==> config.mk <==
export PLATFORM = ihp-sg13g2
export DESIGN_NAME = lcd_reader_flat
export DESIGN_NICKNAME = d
export VERILOG_FILES = /design/src/rtl/lcd_pkg.sv /design/src/rtl/lcd_reader_if.sv /design/src/rtl/lcd_phase_timer.sv /design/src/rtl/lcd_reader.sv /design/src/flat_wrapper.sv
export SDC_FILE = /design/constraint.sdc
export NUM_CORES = 1
export LEC_CHECK = 0
export ABC_AREA = 0
export CORE_ASPECT_RATIO = 2
export CORE_UTILIZATION = 40
export CTS_CLUSTER_SIZE = 8
export DETAILED_ROUTE_END_ITERATION = 10
export DONT_BUFFER_PORTS = 1
export PLACE_DENSITY = 0.59
export SETUP_SLACK_MARGIN = 0.15
export SYNTH_ARGS = -nofsm -noshare
export SYNTH_HDL_FRONTEND = slang
export SYNTH_SLANG_ARGS = --single-unit
==> constraint.sdc <==
create_clock -name clk -period 1.9 [get_ports clk]
set_input_delay 0.19 -clock clk [delete_from_list [all_inputs] [get_ports clk]]
set_output_delay 0.19 -clock clk [all_outputs]
set_load 0.01 [all_outputs]
==> src/rtl/lcd_pkg.sv <==
// Shared definitions for the HD44780-style LCD read/write drivers: FSM states,
// RS encodings, default bus timing in clk cycles at 50 MHz.
package lcd_pkg;

  typedef enum logic [2:0] {
    IDLE,
    SETUP,
    EHIGH,
    HOLD,
    ELOW,
    DONE
  } lcd_state_e;

  localparam logic RS_CMD  = 1'b0;
  localparam logic RS_DATA = 1'b1;

  localparam int unsigned LCD_SETUP_CYC  = 2;
  localparam int unsigned LCD_E_HIGH_CYC = 12;
  localparam int unsigned LCD_HOLD_CYC   = 1;
  localparam int unsigned LCD_E_LOW_CYC  = 12;
  localparam int unsigned LCD_POLL_MAX   = 4096;

  // Width of a down-counter that must hold (longest phase - 1).
  function automatic int unsigned timer_width(input int unsigned a, input int unsigned b,
                                              input int unsigned c, input int unsigned d);
    int unsigned m;
    m = a;
    if (b > m) m = b;
    if (c > m) m = c;
    if (d > m) m = d;
    return (m < 2) ? 1 : $clog2(m);
  endfunction

endpackage

==> src/rtl/lcd_reader_if.sv <==
// Request/response and LCD pin bundle of the LCD reader. master = host side
// (drives requests and the pin value of DB), slave = the reader itself.
interface lcd_reader_if;
  // Handshake: a request is taken on a clk edge where start=1 and ready=1;
  // readData/pollMode are sampled on that same edge. valid is a one-cycle pulse
  // with dataOut/busyFlag/addrCounter/timeout already final; there is no backpressure.
  logic                     start;
  logic                     readData;
  logic                     pollMode;
  logic [7:0]               dataIn;
  logic                     RS;
  logic                     RW;
  logic                     enableOut;
  logic [7:0]               dataOut;
  logic                     busyFlag;
  logic [6:0]               addrCounter;
  logic                     valid;
  logic                     timeout;
  logic                     ready;
  lcd_pkg::lcd_state_e      dbgState;

  modport master (
    output start, readData, pollMode, dataIn,
    input  RS, RW, enableOut, dataOut, busyFlag, addrCounter, valid, timeout, ready, dbgState
  );

  modport slave (
    input  start, readData, pollMode, dataIn,
    output RS, RW, enableOut, dataOut, busyFlag, addrCounter, valid, timeout, ready, dbgState
  );
endinterface

==> src/rtl/lcd_phase_timer.sv <==
// Loadable down-counter that times one LCD bus phase; o_done is high while the
// count is zero, i.e. on the last cycle of a phase loaded with (cycles - 1).
module lcd_phase_timer #(
  parameter int unsigned W = 4
) (
  input  logic         clk,
  input  logic         rst,
  input  logic         i_load,
  input  logic [W-1:0] i_value,
  output logic         o_done
);
  logic [W-1:0] r_count;

  always_ff @(posedge clk) begin
    if (rst) begin
      r_count <= '0;
    end else if (i_load) begin
      r_count <= i_value;
    end else if (r_count != '0) begin
      r_count <= r_count - 1'b1;
    end
  end

  assign o_done = (r_count == '0);
endmodule

==> src/rtl/lcd_reader.sv <==
// HD44780 read-cycle engine (RW=1): status reads with optional busy polling, and
// data reads. Define LCD_READER_NIBBLE_EN for the 4-bit bus (two E pulses per byte).
module lcd_reader import lcd_pkg::*; #(
  parameter int unsigned SETUP_CYC  = LCD_SETUP_CYC,   // must be >= 1
  parameter int unsigned E_HIGH_CYC = LCD_E_HIGH_CYC,
  parameter int unsigned HOLD_CYC   = LCD_HOLD_CYC,
  parameter int unsigned E_LOW_CYC  = LCD_E_LOW_CYC,
  parameter int unsigned POLL_MAX   = LCD_POLL_MAX
) (
  input  logic         clk,
  input  logic         rst,
  lcd_reader_if.slave  bus
);
  localparam int unsigned TW = timer_width(SETUP_CYC, E_HIGH_CYC, HOLD_CYC, E_LOW_CYC);
  localparam int unsigned PW = $clog2(POLL_MAX) + 1;

  lcd_state_e  r_state;
  logic        r_rs, r_rw, r_e, r_rd_data, r_poll;
  logic        r_valid, r_timeout, r_ready, r_bf;
  logic [7:0]  r_data;
  logic [6:0]  r_ac;
  logic [PW-1:0] r_poll_cnt;

  logic          w_load, w_done;
  logic [TW-1:0] w_load_val;
  logic [7:0]    w_byte;
  logic          w_byte_done, w_more_nib, w_below_max, w_repeat, w_timeout;

`ifdef LCD_READER_NIBBLE_EN
  logic [3:0] r_hi;
  logic       r_second;   // next (or current) E pulse carries the low nibble
  assign w_byte      = {r_hi, bus.dataIn[7:4]};
  assign w_byte_done = r_second;
  assign w_more_nib  = r_second;
`else
  assign w_byte      = bus.dataIn;
  assign w_byte_done = 1'b1;
  assign w_more_nib  = 1'b0;
`endif

  assign w_below_max = (r_poll_cnt < PW'(POLL_MAX));
  assign w_repeat    = r_poll & r_bf & w_below_max;
  assign w_timeout   = r_poll & r_bf & ~w_below_max;

  // The timer is reloaded for the phase being entered on every phase change.
  always_comb begin
    w_load     = 1'b0;
    w_load_val = '0;
    unique case (r_state)
      IDLE:  begin w_load = bus.start; w_load_val = TW'(SETUP_CYC - 1);  end
      SETUP: begin w_load = w_done;    w_load_val = TW'(E_HIGH_CYC - 1); end
      EHIGH: begin w_load = w_done;    w_load_val = TW'(HOLD_CYC - 1);   end
      HOLD:  begin w_load = w_done;    w_load_val = TW'(E_LOW_CYC - 1);  end
      ELOW:  begin w_load = w_done;    w_load_val = TW'(SETUP_CYC - 1);  end
      default: ;
    endcase
  end

  lcd_phase_timer #(.W(TW)) u_timer (
    .clk     (clk),
    .rst     (rst),
    .i_load  (w_load),
    .i_value (w_load_val),
    .o_done  (w_done)
  );

  always_ff @(posedge clk) begin
    if (rst) begin
      r_state    <= IDLE;
      r_rs       <= RS_CMD;
      r_rw       <= 1'b0;
      r_e        <= 1'b0;
      r_rd_data  <= 1'b0;
      r_poll     <= 1'b0;
      r_valid    <= 1'b0;
      r_timeout  <= 1'b0;
      r_ready    <= 1'b1;
      r_bf       <= 1'b0;
      r_data     <= '0;
      r_ac       <= '0;
      r_poll_cnt <= '0;
`ifdef LCD_READER_NIBBLE_EN
      r_hi       <= '0;
      r_second   <= 1'b0;
`endif
    end else begin
      r_valid   <= 1'b0;
      r_timeout <= 1'b0;
      unique case (r_state)
        IDLE: if (bus.start) begin
          r_rd_data  <= bus.readData;
          r_poll     <= bus.pollMode & ~bus.readData;
          r_rs       <= bus.readData ? RS_DATA : RS_CMD;
          r_rw       <= 1'b1;
          r_ready    <= 1'b0;
          r_poll_cnt <= '0;
`ifdef LCD_READER_NIBBLE_EN
          r_second   <= 1'b0;
`endif
          r_state    <= SETUP;
        end
        SETUP: if (w_done) begin
          r_e     <= 1'b1;
          r_state <= EHIGH;
        end
        EHIGH: if (w_done) begin
          r_e     <= 1'b0;
          r_state <= HOLD;
`ifdef LCD_READER_NIBBLE_EN
          r_second <= ~r_second;
          if (!r_second) r_hi <= bus.dataIn[7:4];
`endif
          if (w_byte_done) begin
            r_data <= w_byte;
            if (!r_rd_data) begin
              r_bf <= w_byte[7];
              r_ac <= w_byte[6:0];
            end
            if (r_poll_cnt != '1) r_poll_cnt <= r_poll_cnt + 1'b1;
          end
        end
        HOLD: if (w_done) begin
          if (w_more_nib || w_repeat) begin
            r_state <= ELOW;
          end else begin
            r_valid   <= 1'b1;
            r_timeout <= w_timeout;
            r_rs      <= RS_CMD;
            r_rw      <= 1'b0;
            r_state   <= DONE;
          end
        end
        ELOW: if (w_done) r_state <= SETUP;
        DONE: begin
          r_ready <= 1'b1;
          r_state <= IDLE;
        end
        default: r_state <= IDLE;
      endcase
    end
  end

  assign bus.RS          = r_rs;
  assign bus.RW          = r_rw;
  assign bus.enableOut   = r_e;
  assign bus.dataOut     = r_data;
  assign bus.busyFlag    = r_bf;
  assign bus.addrCounter = r_ac;
  assign bus.valid       = r_valid;
  assign bus.timeout     = r_timeout;
  assign bus.ready       = r_ready;
  assign bus.dbgState    = r_state;
endmodule

==> src/flat_wrapper.sv <==
// flat-port wrapper written by rule: the top's interface ports become plain ports
module lcd_reader_flat import lcd_pkg::*;
#(
  parameter int unsigned SETUP_CYC  = LCD_SETUP_CYC,                  
  parameter int unsigned E_HIGH_CYC = LCD_E_HIGH_CYC,
  parameter int unsigned HOLD_CYC   = LCD_HOLD_CYC,
  parameter int unsigned E_LOW_CYC  = LCD_E_LOW_CYC,
  parameter int unsigned POLL_MAX   = LCD_POLL_MAX
)
  (clk, rst, bus_start, bus_readData, bus_pollMode, bus_dataIn, bus_RS, bus_RW, bus_enableOut, bus_dataOut, bus_busyFlag, bus_addrCounter, bus_valid, bus_timeout, bus_ready, bus_dbgState);
  lcd_reader_if bus_i ();
  input  logic clk;
  input  logic rst;
  input wire logic [$bits(bus_i.start)-1:0] bus_start;
  input wire logic [$bits(bus_i.readData)-1:0] bus_readData;
  input wire logic [$bits(bus_i.pollMode)-1:0] bus_pollMode;
  input wire logic [$bits(bus_i.dataIn)-1:0] bus_dataIn;
  output wire logic [$bits(bus_i.RS)-1:0] bus_RS;
  output wire logic [$bits(bus_i.RW)-1:0] bus_RW;
  output wire logic [$bits(bus_i.enableOut)-1:0] bus_enableOut;
  output wire logic [$bits(bus_i.dataOut)-1:0] bus_dataOut;
  output wire logic [$bits(bus_i.busyFlag)-1:0] bus_busyFlag;
  output wire logic [$bits(bus_i.addrCounter)-1:0] bus_addrCounter;
  output wire logic [$bits(bus_i.valid)-1:0] bus_valid;
  output wire logic [$bits(bus_i.timeout)-1:0] bus_timeout;
  output wire logic [$bits(bus_i.ready)-1:0] bus_ready;
  output wire logic [$bits(bus_i.dbgState)-1:0] bus_dbgState;
  assign bus_i.start = bus_start;
  assign bus_i.readData = bus_readData;
  assign bus_i.pollMode = bus_pollMode;
  assign bus_i.dataIn = bus_dataIn;
  assign bus_RS = bus_i.RS;
  assign bus_RW = bus_i.RW;
  assign bus_enableOut = bus_i.enableOut;
  assign bus_dataOut = bus_i.dataOut;
  assign bus_busyFlag = bus_i.busyFlag;
  assign bus_addrCounter = bus_i.addrCounter;
  assign bus_valid = bus_i.valid;
  assign bus_timeout = bus_i.timeout;
  assign bus_ready = bus_i.ready;
  assign bus_dbgState = bus_i.dbgState;
  lcd_reader #(.SETUP_CYC(SETUP_CYC), .E_HIGH_CYC(E_HIGH_CYC), .HOLD_CYC(HOLD_CYC), .E_LOW_CYC(E_LOW_CYC), .POLL_MAX(POLL_MAX)) u_core (.clk(clk), .rst(rst), .bus(bus_i));
endmodule
Word level (Yosys, flattened, before mapping)
Cells that the tools add are included.
{"block": "word_totals", "register_bits": 44, "wordCells": 88}
{"block": "op_classes", "add_sub_neg": 2, "order_cmp": 1, "n_eq_ne": 13, "mux": 28, "n_bitwise": 9, "reduce_logical": 21}
{"cell": "13-bit 2-to-1 mux", "n": 3}
{"cell": "13-bit one-hot mux with 2 select lines", "n": 1}
{"cell": "3-bit 2-to-1 mux", "n": 5}
{"cell": "3-bit one-hot mux with 5 select lines", "n": 1}
{"cell": "13-bit by 1-bit adder with 13-bit output (second input constant)", "n": 1}
{"cell": "13-bit < comparator (second input constant)", "n": 1}
{"cell": "13-bit inequality test (second input constant)", "n": 1}
{"cell": "2-bit inequality test (second input constant)", "n": 6}
{"cell": "1-bit 2-to-1 mux", "n": 10}
{"cell": "1-bit one-hot mux with 2 select lines", "n": 5}
{"cell": "2-bit nonzero test", "n": 5}
{"cell": "4-bit 2-to-1 mux", "n": 2}
{"cell": "4-bit one-hot mux with 2 select lines", "n": 1}
{"cell": "4-bit AND reduction", "n": 2}
{"cell": "4-bit OR reduction", "n": 2}
{"cell": "3-bit by 2-bit equality test with 1-bit output (second input constant)", "n": 2}
{"cell": "3-bit equality test (second input constant)", "n": 2}
{"cell": "2-bit AND reduction", "n": 3}
{"cell": "3-bit AND reduction", "n": 2}
{"cell": "1-bit inverter", "n": 5}
{"cell": "5-bit AND reduction", "n": 1}
{"cell": "1-bit bitwise AND", "n": 4}
{"cell": "4-bit logical NOT", "n": 1}
{"cell": "4-bit nonzero test", "n": 1}
{"cell": "other kinds (6)", "n": 7}

Logic depth before layout (Yosys ltp)
Gate-level depths: netlist of run 1.
{"block": "depth", "word_depth": 5, "mapped_depth": 7, "depth_no_buf": 5}

Modules after synthesis
From an unflattened synthesis of run 1, not the netlist that was laid out.
{"block": "unflattened", "hier_cells": 254, "hier_area_um2": 4064.2}
{"mod": "lcd_reader", "instances": 1, "cells_each": 229, "area_per_inst_um2": 3650.6}
{"mod": "lcd_phase_timer", "instances": 1, "cells_each": 25, "area_per_inst_um2": 413.6}

Least setup slack after synthesis of run 1
Ideal clock, no wire load.
{"block": "synth_timing", "path_kind": "register to register", "startpoint": "register u_core.u_timer.r_count[0]", "endpoint": "register u_core.r_poll_cnt[11]", "arrival_ns": 1.059, "required_time_ns": 1.772, "path_slack_ns": 0.712, "path_stages_with_launch": 7, "n_path_buf": 1, "path_cell_list": "dfrbpq_1 > nor4_2 > nand3b_1 > buf_4 > nor3_2 > nand3_1 > o21ai_1"}
{"block": "synth_between", "elab_chain_cells": 3}
{"item": "from (decl)", "line_no": "lcd_phase_timer.sv:12", "text": "logic [W-1:0] r_count;"}
{"item": "from (signal assigned)", "line_no": "lcd_phase_timer.sv:18", "text": "r_count <= i_value;"}
{"item": "from (signal assigned)", "line_no": "lcd_phase_timer.sv:20", "text": "r_count <= r_count - 1'b1;"}
{"item": "4-bit logical NOT", "line_no": "lcd_phase_timer.sv:24", "text": "assign o_done = (r_count == '0);"}
{"item": "2-bit inequality test (no line)"}
{"item": "4-bit AND reduction (no line)"}
{"item": "to (signal assigned)", "line_no": "lcd_reader.sv:119", "text": "if (r_poll_cnt != '1) r_poll_cnt <= r_poll_cnt + 1'b1;"}
{"item": "to (decl)", "line_no": "lcd_reader.sv:22", "text": "logic [PW-1:0] r_poll_cnt;"}
No other way between the ends.
A chain may end at the register's enable or synchronous reset.

Worst setup path after layout of run 1
{"block": "layout_timing", "startpoint": "register u_core.u_timer.r_count[0]", "endpoint": "register u_core.r_ac[3] (netlist: u_core.bus.addrCounter[3])"}
{"block": "layout_between", "elab_chain_cells": 2}
{"item": "4-bit logical NOT", "line_no": "lcd_phase_timer.sv:24"}
{"item": "3-bit AND reduction (no line)"}
{"item": "to (signal assigned)", "line_no": "lcd_reader.sv:117", "text": "r_ac <= w_byte[6:0];"}
{"item": "to (decl)", "line_no": "lcd_reader.sv:21", "text": "logic [6:0] r_ac;"}
No other way between the ends.

==> results of run 1 <==
[kinds of logic after synthesis]
family | count (synthesis) | synth area share (%)
xor gates and xnor gates | 1 | 0.365
muxes | 1 | 0.457
AOI/OAI and AO/OA | 69 | 16.5
and+or+nand+nor | 106 | 24.7
DFF | 44 | 54.2
buffers and inverters | 19 | 3.61
other | 1 | 0.183
[area by class of cell]
type                            count  area, um2  area share [%]
Sequential cell                    44       2160            48.5
Tie cell                           44        319            7.18
Clock buffer                        9        131            2.94
Timing Repair Buffer               15        129            2.90
Multi-Input combinational cell    177       1670            37.5
Clock inverter                      4       21.8           0.490
Inverter                            4       21.8           0.490
[through the flow]
stage	setup slack [ns]	total power, W	std cells	hold slack (ns)
floorplan	0.712	0.00198	284	0.273
global placement	0.494	0.00212	282	0.269
detailed placement	0.410	0.00213	282	0.272
CTS	0.389	0.00252	295	0.0239
global route	0.238	0.00264	297	0.00451
finish	0.357	0.00251	297	0.0118
[registers in the layout, indices dropped and copies added (netlist names), 3 cells and up]
register and count:
u_core.bus.dbgState 3, u_core.bus.addrCounter 7, u_core.u_timer.r_count 4, u_core.bus.dataOut 8
u_core.r_poll_cnt 13
[layout by cell type, fill, tap and decap left out, types with 5 or more instances in the layout]
master / count
dfrbpq_1: 44
tiehi: 44
nand2_1: 36
a21oi_1: 35
o21ai_1: 26
nor2_1: 18
buf_1: 12
nand3_1: 9
buf_4: 9
inv_1: 8
nand3b_1: 6
and4_1: 6
and2_1: 5
nor3_1: 5
[worst min-delay path by stage]
stage	from	end	slack, ns
after global routing	rst	u_core.bus.addrCounter[6]$_SDFFE_PP0P_	0.005
after floorplan	u_core.r_poll$_SDFFE_PP0P_	u_core.bus.timeout$_SDFF_PP0_	0.27
after CTS	rst	u_core.u_timer.r_count[3]$_SDFFE_PP0P_	0.02
final	rst	u_core.bus.addrCounter[6]$_SDFFE_PP0P_	0.01
after detailed placement	rst	u_core.u_timer.r_count[3]$_SDFFE_PP0P_	0.27
after global placement	rst	u_core.bus.dbgState[2]$_SDFFE_PP0P_	0.27
[report_power, final]
group	switching (W)	internal, W
Clock	0.000213	0.000180
Combinational	0.000343	0.000199
Sequential	0.000120	0.00145
Total	0.000677	0.00183
[metal layers]
layer | vias to the layer above | track usage (%) | share of wire (%)
Metal5 | - | 0 | 0
Metal4 | 0 | 0.127 | 2.1
Metal3 | 30 | 7.62 | 37
Metal2 | 851 | 17.9 | 61
Metal1 | 954 | - | -
==> metrics.md, run 1 <==
| Metric | Value |
|---|---|
| Cell with the most instances after synthesis | dfrbpq_1 |
| FILL cells | roughly 600 |
| Cell family with most CP delay | simple AND/OR/NAND/NOR gates |
| Clock slew at reported path FFs | around 0.05 ns |
| Initial antenna violation count | 0 |
| Most instantiated cells after synthesis | dfrbpq_1 (44), nand2_1 (36), a21oi_1 (35) |
| Synthesized area | between 3000 and 4000 um2 |
| Max incr delay on CP | approximately 0.30 ns |
| Sequential share of the synthesized area | between 50% and 60% |
| Power per cell area | about 560 nW/um2 |
| Critical path data required time | 2.02 ns |
| Synth-to-layout area growth | 11.9% |
| Pins over their fanout limit | 0 |
| Avg WL per Cell | between 20 and 30 um |
| Max Clock Skew | approximately 0.0030 ns |
| Worst setup SP type | flop |
| Sink Count | 44 |
| Die footprint | 18600 um2 |
| CTS tree | built |
| Final Instance Area | between 4000 and 5000 um2 |
| Placer congestion estimate | about 0.45 |
| CP Depth | 7 |
| Fin crit period | 1.54 ns |
| Metal3 Wirelength | between 2000 and 3000 um |
| Largest net degree at the start of global routing | 35 |
| # nets final | a little over 300 |
| RSZ-0062 raised after global routing | no |
| Synth Area per Inst | roughly 16 um2 |
| Worst Setup End Kind | flop |
| Clock Tree Root | buf_4 |
| Setup Buffers After CTS | 0 |
| Worst-Skew Late Latency | roughly 0.24 ns |
| Horiz. Die Dim | between 100 and 150 um |
| Synth Register Bits | 44 |
| DR WL Metal4 | 162 um |
| Crit path DAT | about 1.7 ns |
| Hold-critical path depth | 1 |
| Via/cell ratio | slightly above 6 |
| H-tree Lvls | 3 |
| Vias in the first global route | between 1500 and 2000 |
| Top-area cell type share of the netlist area | around 54% |
| R2r endpoint | u_core.bus.addrCounter[3]$_SDFFE_PP0P_ |
| Ys Warns | 1 |
| WL final | roughly 8000 um |
| Max Slew Vio Count | 0 |
| CP most frequent cell | buf_1 |
| DRC | 0 |
| FF-to-FF Start | u_core.u_timer.r_count[0]$_SDFFE_PP0P_ |
| Final core area utilization | a little under half |
| Synth area leaders | dfrbpq_1 (54%), a21oi_1 (8.0%), nand2_1 (6.6%), o21ai_1 (5.9%), nor2_1 (3.3%) |
| CTS buffer count | 9 |
| Cts repair resizes | 0 |
| Cell count after synthesis | ~240 |
| Worst R2R Path Depth | 7 |
| Die H | about 180 um |
| Drt pass-1 iters | 4 |
| Setup tns final | 0 ns |
| CP Capture Point | u_core.bus.addrCounter[3]$_SDFFE_PP0P_ |
| Tap Count | 0 |
| Buf/Inv on CP | 3 |
| Post-synth top flop | dfrbpq_1 |
| Fmax | about 650 MHz |
| CP max FO | 8 |
| Maximum clock path buffer count | 2 |
| Netlist cell types | 29 |
| VDD IR max | about 4.6 mV |
| Actual slew at the worst max-slew pin | a little under 0.3 ns |
| Rows | 36 |
| Yosys top cell by area | dfrbpq_1 |
| Critical path startpoint | u_core.u_timer.r_count[0]$_SDFFE_PP0P_ |
| Max-Cap Viols | 0 |
| Status | finished clean |
| Post-DP HPWL | a little under 6000 um |
| Core area | roughly 9500 um2 |
| DR vias | roughly 1800 |
| Setup violators final | 0 |
| Slowest cell on the critical path | nor4_2 |
| Layout cell share with drive strength beyond 1 | about 4.7% |
| FF-to-FF setup slack | roughly 0.36 ns |
| Fin. Hold Viols | 0 |
| Relative slew slack | between 80% and 90% |
| LEAKAGE | roughly 330 nW |
| Num ports | 38 |
| Congestion Overflow GR | 0 |
| Crit-path cells | nor4_2 -> nand3b_1 -> buf_1 -> buf_1 -> buf_1 -> o21ai_1 -> a21oi_1 |
| WL Metal2 | approximately 4800 um |
| Antenna Violating Nets Remaining | 0 |
| PortBufs | 0 |
| Placed Area | about 4300 um2 |
| Initial core utilization | between 40% and 50% |
| ANT cells | 0 |
| Iter 0 DRT Violations | 135 |
| Hold-fix buffers at CTS | 0 |
| CP Class | reg -> reg |
| First-pass GRT wire length | about 12000 um |
| GR Util All Layers | 6.13% |
| Period utilization | 81.2% |
| HP Class | in -> reg |
No activity file was read; power rests on OpenSTA's default activity.
==> inputs of run 2 (changes only) <==
--- a/config.mk
+++ b/config.mk
@@ -5,7 +5,7 @@
 export SDC_FILE = /design/constraint.sdc
 export NUM_CORES = 1
 export LEC_CHECK = 0
-export ABC_AREA = 0
+export ABC_AREA = 1
 export CORE_ASPECT_RATIO = 2
 export CORE_UTILIZATION = 40
 export CTS_CLUSTER_SIZE = 8
==> constraint.sdc (replaced) <==
create_clock -name clk -period 1.5 [get_ports clk]
set_input_delay 0.15 -clock clk [delete_from_list [all_inputs] [get_ports clk]]
set_output_delay 0.15 -clock clk [all_outputs]
set_load 0.01 [all_outputs]
==> run 2 against run 1 <==
Against the previous run: non-clock buffer count rose by 15; critical endpoint is now u_core.r_poll_cnt[5]$_SDFFE_PP0P_; area after synthesis increased by 2.6%; largest cell class unchanged; register-to-register slack worse by 0.23 ns; sequential share of layout area decreased by 4.3 points; fmax is 12% higher.
==> metrics.md, run 2 <==
| Metric | Value |
|---|---|
| Status | finished clean |
| Max Clock Skew | around 0.0044 ns |
| Post-DP HPWL | between 5000 and 6000 um |
| Die H | roughly 180 um |
| Initial antenna violation count | 0 |
| HP Class | in -> reg |
| Most instantiated cells after synthesis | inv_1 (46), dfrbpq_1 (44), a21oi_1 (34) |
| Fin. Hold Viols | 0 |
| Antenna Violating Nets Remaining | 0 |
| Max Slew Vio Count | 0 |
| Synth Area per Inst | between 15 and 20 um2 |
| Slowest cell on the critical path | dfrbpq_2 |
| Critical path data required time | around 1.6 ns |
| Maximum clock path buffer count | 2 |
| Worst-Skew Late Latency | roughly 0.18 ns |
| Via/cell ratio | around 5.2 |
| Avg WL per Cell | approximately 21 um |
| CP Class | reg -> reg |
| Actual slew at the worst max-slew pin | between 0.2 and 0.25 ns |
| DRC | 0 |
| Synth Register Bits | 44 |
| Netlist cell types | 25 |
| Congestion Overflow GR | 0 |
| Final non-filler cell total | between 300 and 400 |
| Clock slew at reported path FFs | 0.03 ns |
| ANT cells | 0 |
| LEAKAGE | 331 nW |
| Synth-to-layout area growth | 20.2% |
| Drt pass-1 iters | 4 |
| CP max FO | 8 |
| CTS tree | built |
| Fmax | approximately 730 MHz |
| Period utilization | around 91% |
| Worst Setup End Kind | flop |
| Clock Tree Root | buf_8 |
| Horiz. Die Dim | 106 um |
| Num ports | 38 |
| Pins over their fanout limit | 0 |
| DR vias | around 1800 |
| Largest Register | u_core.r_poll_cnt |
| Cell count after synthesis | 271 |
| PortBufs | 0 |
| Crit path DAT | 1.43 ns |
| Initial core utilization | roughly 40% |
| Sink Count | 44 |
| WL final | 7350 um |
| Rows | 37 |
| FILL cells | 608 |
| H-tree Lvls | 3 |
| Fin crit period | 1.37 ns |
| Cell with the most instances after synthesis | inv_1 |
| Setup tns final | 0 ns |
| # nets final | ~360 |
| Commonest cells after routing, fill and taps aside | inv_1 (50), tiehi (44), dfrbpq_1 (39) |
| CTS buffer count | 9 |
| CP most frequent cell | nand2_2 |
| Placed Area | between 4000 and 5000 um2 |
| GR Util All Layers | 5.97% |
| Ys Warns | 1 |
| Largest net degree at the start of global routing | 11 |
| Core area | 9940 um2 |
| Tot Pwr | 0.00404 W |
| Post-synth top flop | dfrbpq_1 |
| Vias in the first global route | around 1900 |
| Crit-path cells | nand3_1 -> nor3_2 -> nand4_1 -> nor3_2 -> nand4_1 -> nand2_2 -> nand2_2 -> buf_8 -> nand2_2 -> nand2_2 -> nor2_2 |
| Power per cell area | 824 nW/um2 |
| Placed cells | 327 |
| Largest register FFs | 13 |
| Synth area leaders | dfrbpq_1 (53%), a21oi_1 (7.6%), inv_1 (6.1%), o21ai_1 (4.9%), nand2_1 (4.8%) |
| Die footprint | 18900 um2 |
| Top-area cell type share of the netlist area | 52.9% |
| Tap Count | 0 |
| Yosys top cell by area | dfrbpq_1 |
| VDD IR max | 6.73 mV |
| RSZ-0062 raised after global routing | yes |
| Layout cell share with drive strength beyond 1 | 19.7% |
| Max-Cap Viols | 0 |
| Final Instance Area | a little under 5000 um2 |
| Iter 0 DRT Violations | 77 |
| Setup violators final | 0 |
| Synthesized area | between 4000 and 5000 um2 |
| Worst setup SP type | flop |
| Max incr delay on CP | around 0.19 ns |
| Commonest non-fill, non-tap cell in the layout | inv_1 |
| Sequential share of the synthesized area | a little over half |
| First-pass GRT wire length | 11900 um |
| Placer congestion estimate | ~0.49 |
| Relative slew slack | roughly 92% |
## run 2: cell types whose count changed after synthesis, moves of 6 or more
cell,delta
and4_1,-6
nor2_2,+14
inv_1,+42
nand3_1,+6
nand3b_1,-6
nand2_1,-9
nand2_2,+17
## run 2: critical path, delay by kind of cell (launching register included)
family / cells / cell delay [ns]
and+or+nand+nor: 10 / 0.95
DFF: 1 / 0.19
buffers and inverters: 1 / 0.12
## run 2: stage by stage
step,hold slack [ns],setup WS [ns],util (%)
finish,0.0266,0.128,49.3
global route,0.00566,0.00201,49.3
CTS,0.0172,0.104,48.4
detailed placement,0.209,0.0476,45.2
global placement,0.210,0.0547,45.2
floorplan,0.249,0.130,-
## run 2: final cells by class
cell class | count | area [um2] | share of cell area (%)
Sequential cell | 44 | 2160 | 44.2
Multi-Input combinational cell | 171 | 1620 | 33.0
Tie cell | 44 | 319 | 6.51
Timing Repair Buffer | 30 | 296 | 6.03
Inverter | 46 | 250 | 5.11
Clock buffer | 12 | 234 | 4.77
Clock inverter | 4 | 21.8 | 0.444
## run 2: power by group
group / internal (W) / switching, W
clock: 0.000471 / 0.000304
combinational: 0.000437 / 0.000644
sequential: 0.00200 / 0.000182
## run 2: repair_timing
action / CTS / global route
setup buffers: 5 / 2
gates resized for setup: 4 / 18
endpoints found under the setup margin: 13 / 29
hold buffers: 0 / 1
hold endpoints to repair: 0 / 1
pin swaps: 1 / 3
## run 2: logic make-up (layout without fill, tap and decap cells)
group / count (synthesis) / in the layout / share of synthesized area [%]
other cells: 1 / 44 / 0.178
xor+xnor: 1 / 1 / 0.356
flops: 44 / 44 / 52.9
compound gates: 60 / 60 / 13.7
buf+inv: 55 / 92 / 8.10
simple gates: 110 / 110 / 24.8
## run 2: routing by layer
metal   track usage, %  wire (um)  up-vias
Metal3            7.88       2680       22
Metal1               -          -     1017
Metal5               0          0        -
Metal4               0         98        0
Metal2            16.9       4580      789
## run 2: path summary, 6_finish.rpt
kind                                      from                           endpoint  slack [ns]  depth (start not counted)
min reg2reg  u_core.r_poll_cnt[8]$_SDFFE_PP0P_  u_core.r_poll_cnt[8]$_SDFFE_PP0P_        0.30                          2
max          u_core.r_poll_cnt[0]$_SDFFE_PP0P_  u_core.r_poll_cnt[5]$_SDFFE_PP0P_        0.13                         11
max reg2reg  u_core.r_poll_cnt[0]$_SDFFE_PP0P_  u_core.r_poll_cnt[5]$_SDFFE_PP0P_        0.13                         11
min                                        rst  u_core.r_poll_cnt[8]$_SDFFE_PP0P_        0.03                          1
==> inputs of run 3 (changes only) <==
--- a/config.mk
+++ b/config.mk
@@ -6,12 +6,13 @@
 export NUM_CORES = 1
 export LEC_CHECK = 0
 export ABC_AREA = 1
+export ABC_CLOCK_PERIOD_IN_PS = 1200
 export CORE_ASPECT_RATIO = 2
 export CORE_UTILIZATION = 40
 export CTS_CLUSTER_SIZE = 8
 export DETAILED_ROUTE_END_ITERATION = 10
 export DONT_BUFFER_PORTS = 1
-export PLACE_DENSITY = 0.59
+export PLACE_DENSITY = 0.61
 export SETUP_SLACK_MARGIN = 0.15
 export SYNTH_ARGS = -nofsm -noshare
 export SYNTH_HDL_FRONTEND = slang
==> constraint.sdc (replaced) <==
create_clock -name clk -period 1.2 [get_ports clk]
set_input_delay 0.12 -clock clk [delete_from_list [all_inputs] [get_ports clk]]
set_output_delay 0.12 -clock clk [all_outputs]
set_load 0.01 [all_outputs]
==> run 3 against run 2 <==
Against the previous run: the flow now finishes with violations (negative setup slack); clock power is 27% higher; clock skew is 0.0011 ns lower; via count is 7.3% higher; largest power group unchanged.
==> metrics.md, run 3 (synthesized netlist as in run 2, its figures left out) <==
| Metric | Value |
|---|---|
| Placer congestion estimate | roughly 0.49 |
| First-pass GRT wire length | between 10000 and 15000 um |
| Setup violators final | 13 |
| Fin. Hold Viols | 0 |
| Via/cell ratio | between 5 and 6 |
| DR WL Metal4 | ~180 um |
| Avg WL per Cell | about 21 um |
| Die footprint | approximately 19000 um2 |
| H-tree Lvls | 3 |
| GR Util All Layers | between 6 and 7% |
| Final core area utilization | between 50% and 60% |
| Failing checks | negative setup slack |
| Vias in the first global route | 1849 |
| Tot Pwr | about 0.0055 W |
| Largest Register | u_core.r_poll_cnt |
| Clock slew at reported path FFs | 0.03 ns |
| CP max FO | 8 |
| Power per cell area | approximately 1000 nW/um2 |
| Post-DP HPWL | ~6100 um |
| Congestion Overflow GR | 0 |
| Clock Tree Root | buf_8 |
| Drt pass-1 iters | 4 |
| Metal3 Wirelength | about 2700 um |
| CP Class | reg -> reg |
| Largest net degree at the start of global routing | 9 |
| Hold-critical path depth | 1 |
| Final WS setup | -0.145 ns |
| Iter 0 DRT Violations | between 100 and 150 |
| Fin crit period | 1.34 ns |
| PortBufs | 0 |
| Commonest cells after routing, fill and taps aside | buf_1 (45), tiehi (44), inv_1 (43) |
| Pins over their fanout limit | 0 |
| DRC | 0 |
| CTS buffer count | 9 |
| Relative slew slack | ~89% |
| Layout cell share with drive strength beyond 1 | between 20% and 30% |
| RSZ-0062 raised after global routing | yes |
| Period utilization | 112% |
| Actual slew at the worst max-slew pin | approximately 0.27 ns |
| Worst setup SP type | flop |
| Core area | 9940 um2 |
| Antenna Violating Nets Remaining | 0 |
| HP Class | in -> reg |
| Initial antenna violation count | 0 |
| LEAKAGE | a little over 300 nW |
| Fmax | roughly 740 MHz |
| Horiz. Die Dim | between 100 and 150 um |
| Rows | 37 |
| Commonest non-fill, non-tap cell in the layout | buf_1 |
| Worst R2R Path Depth | 11 |
| Initial core utilization | approximately 40% |
| Tap Count | 0 |
| Num ports | 38 |
| Critical path data required time | 1.25 ns |
| Worst Setup End Kind | flop |
| Max Clock Skew | roughly 0.0033 ns |
| Synth-to-layout area growth | 31.1% |
| ANT cells | 0 |
| Largest register FFs | 13 |
| DR vias | between 1500 and 2000 |
| FILL cells | slightly below 600 |
| VDD IR max | slightly below 10 mV |
| Crit path DAT | 1.40 ns |
| CTS tree | built |
| Status | finished with violations |
| Max-Cap Viols | 0 |
| Maximum clock path buffer count | 2 |
| # nets final | just under 400 |
| WL final | ~8000 um |
| Sink Count | 44 |
| Die H | between 150 and 200 um |
| Worst-Skew Late Latency | roughly 0.17 ns |
| Max Slew Vio Count | 0 |
| WL Metal2 | 5120 um |
## run 3: final cells by class
class / count / area (um2) / area share, %
multi-input combinational: 171 / 1690 / 31.5
tie: 44 / 319 / 5.97
inverter: 46 / 281 / 5.26
timing repair buffer: 62 / 637 / 11.9
clock buffer: 12 / 234 / 4.38
clock inverter: 4 / 21.8 / 0.407
sequential: 44 / 2170 / 40.5
## run 3: where the power goes
part	total [W]	switching [W]	internal [W]
clock network	0.000985	0.000395	0.000589
registers	0.00270	0.000202	0.00250
logic	0.00178	0.000974	0.000804
## run 3: timing repair
item                                    in CTS  in global routing
hold buffers                                 2                  0
endpoints found under the hold margin        6                  0
pin swaps                                   11                  7
cloned                                       0                  0
resized for setup                           26                 35
setup buffers                                7                  9
endpoints found under the setup margin      40                 40
## run 3: metal layers
metal / track usage (%) / vias up / share of wire (%)
Metal4: 0 / 0 / 2.3
Metal1: - / 1088 / -
Metal3: 7.54 / 22 / 34
Metal5: 0 / - / 0
Metal2: 18.3 / 851 / 64
## run 3: path summary, 6_finish.rpt
check	end	slack, ns	startpoint
worst max register to register	u_core.r_poll_cnt[6]$_SDFFE_PP0P_	-0.14	u_core.r_poll_cnt[0]$_SDFFE_PP0P_
worst max-delay path	u_core.r_poll_cnt[6]$_SDFFE_PP0P_	-0.14	u_core.r_poll_cnt[0]$_SDFFE_PP0P_
worst min register to register	u_core.r_poll_cnt[8]$_SDFFE_PP0P_	0.30	u_core.r_poll_cnt[8]$_SDFFE_PP0P_
worst min-delay path	u_core.u_timer.r_count[1]$_SDFFE_PP0P_	0.008	rst
## run 3: stage by stage
| stage | hold slack, ns | TNS [ns] | instance area (um2) | instances | setup slack (ns) |
|---|---|---|---|---|---|
| floorplan | 0.219 | -2.41 | 4400 | 314 | -0.170 |
| global placement | 0.179 | -0.625 | 4660 | 349 | -0.0796 |
| detailed placement | 0.182 | -1.13 | 4660 | 349 | -0.137 |
| CTS | 0.00702 | -1.28 | 5100 | 374 | -0.113 |
| global route | 0.00154 | -2.89 | 5350 | 383 | -0.239 |
| finish | 0.00849 | -1.72 | 5350 | 383 | -0.145 |
## run 3: worst max-delay path, cell delays in order, from the launching register on
cell and delay (ns):
dfrbpq_2 0.18, nand3_1 0.12, nor3_2 0.10, nand4_1 0.15
nor3_2 0.11, nand4_1 0.15, nand2_2 0.07, nand2_2 0.10
buf_8 0.12, nand2_2 0.03, nand2_2 0.05, nor2_2 0.04
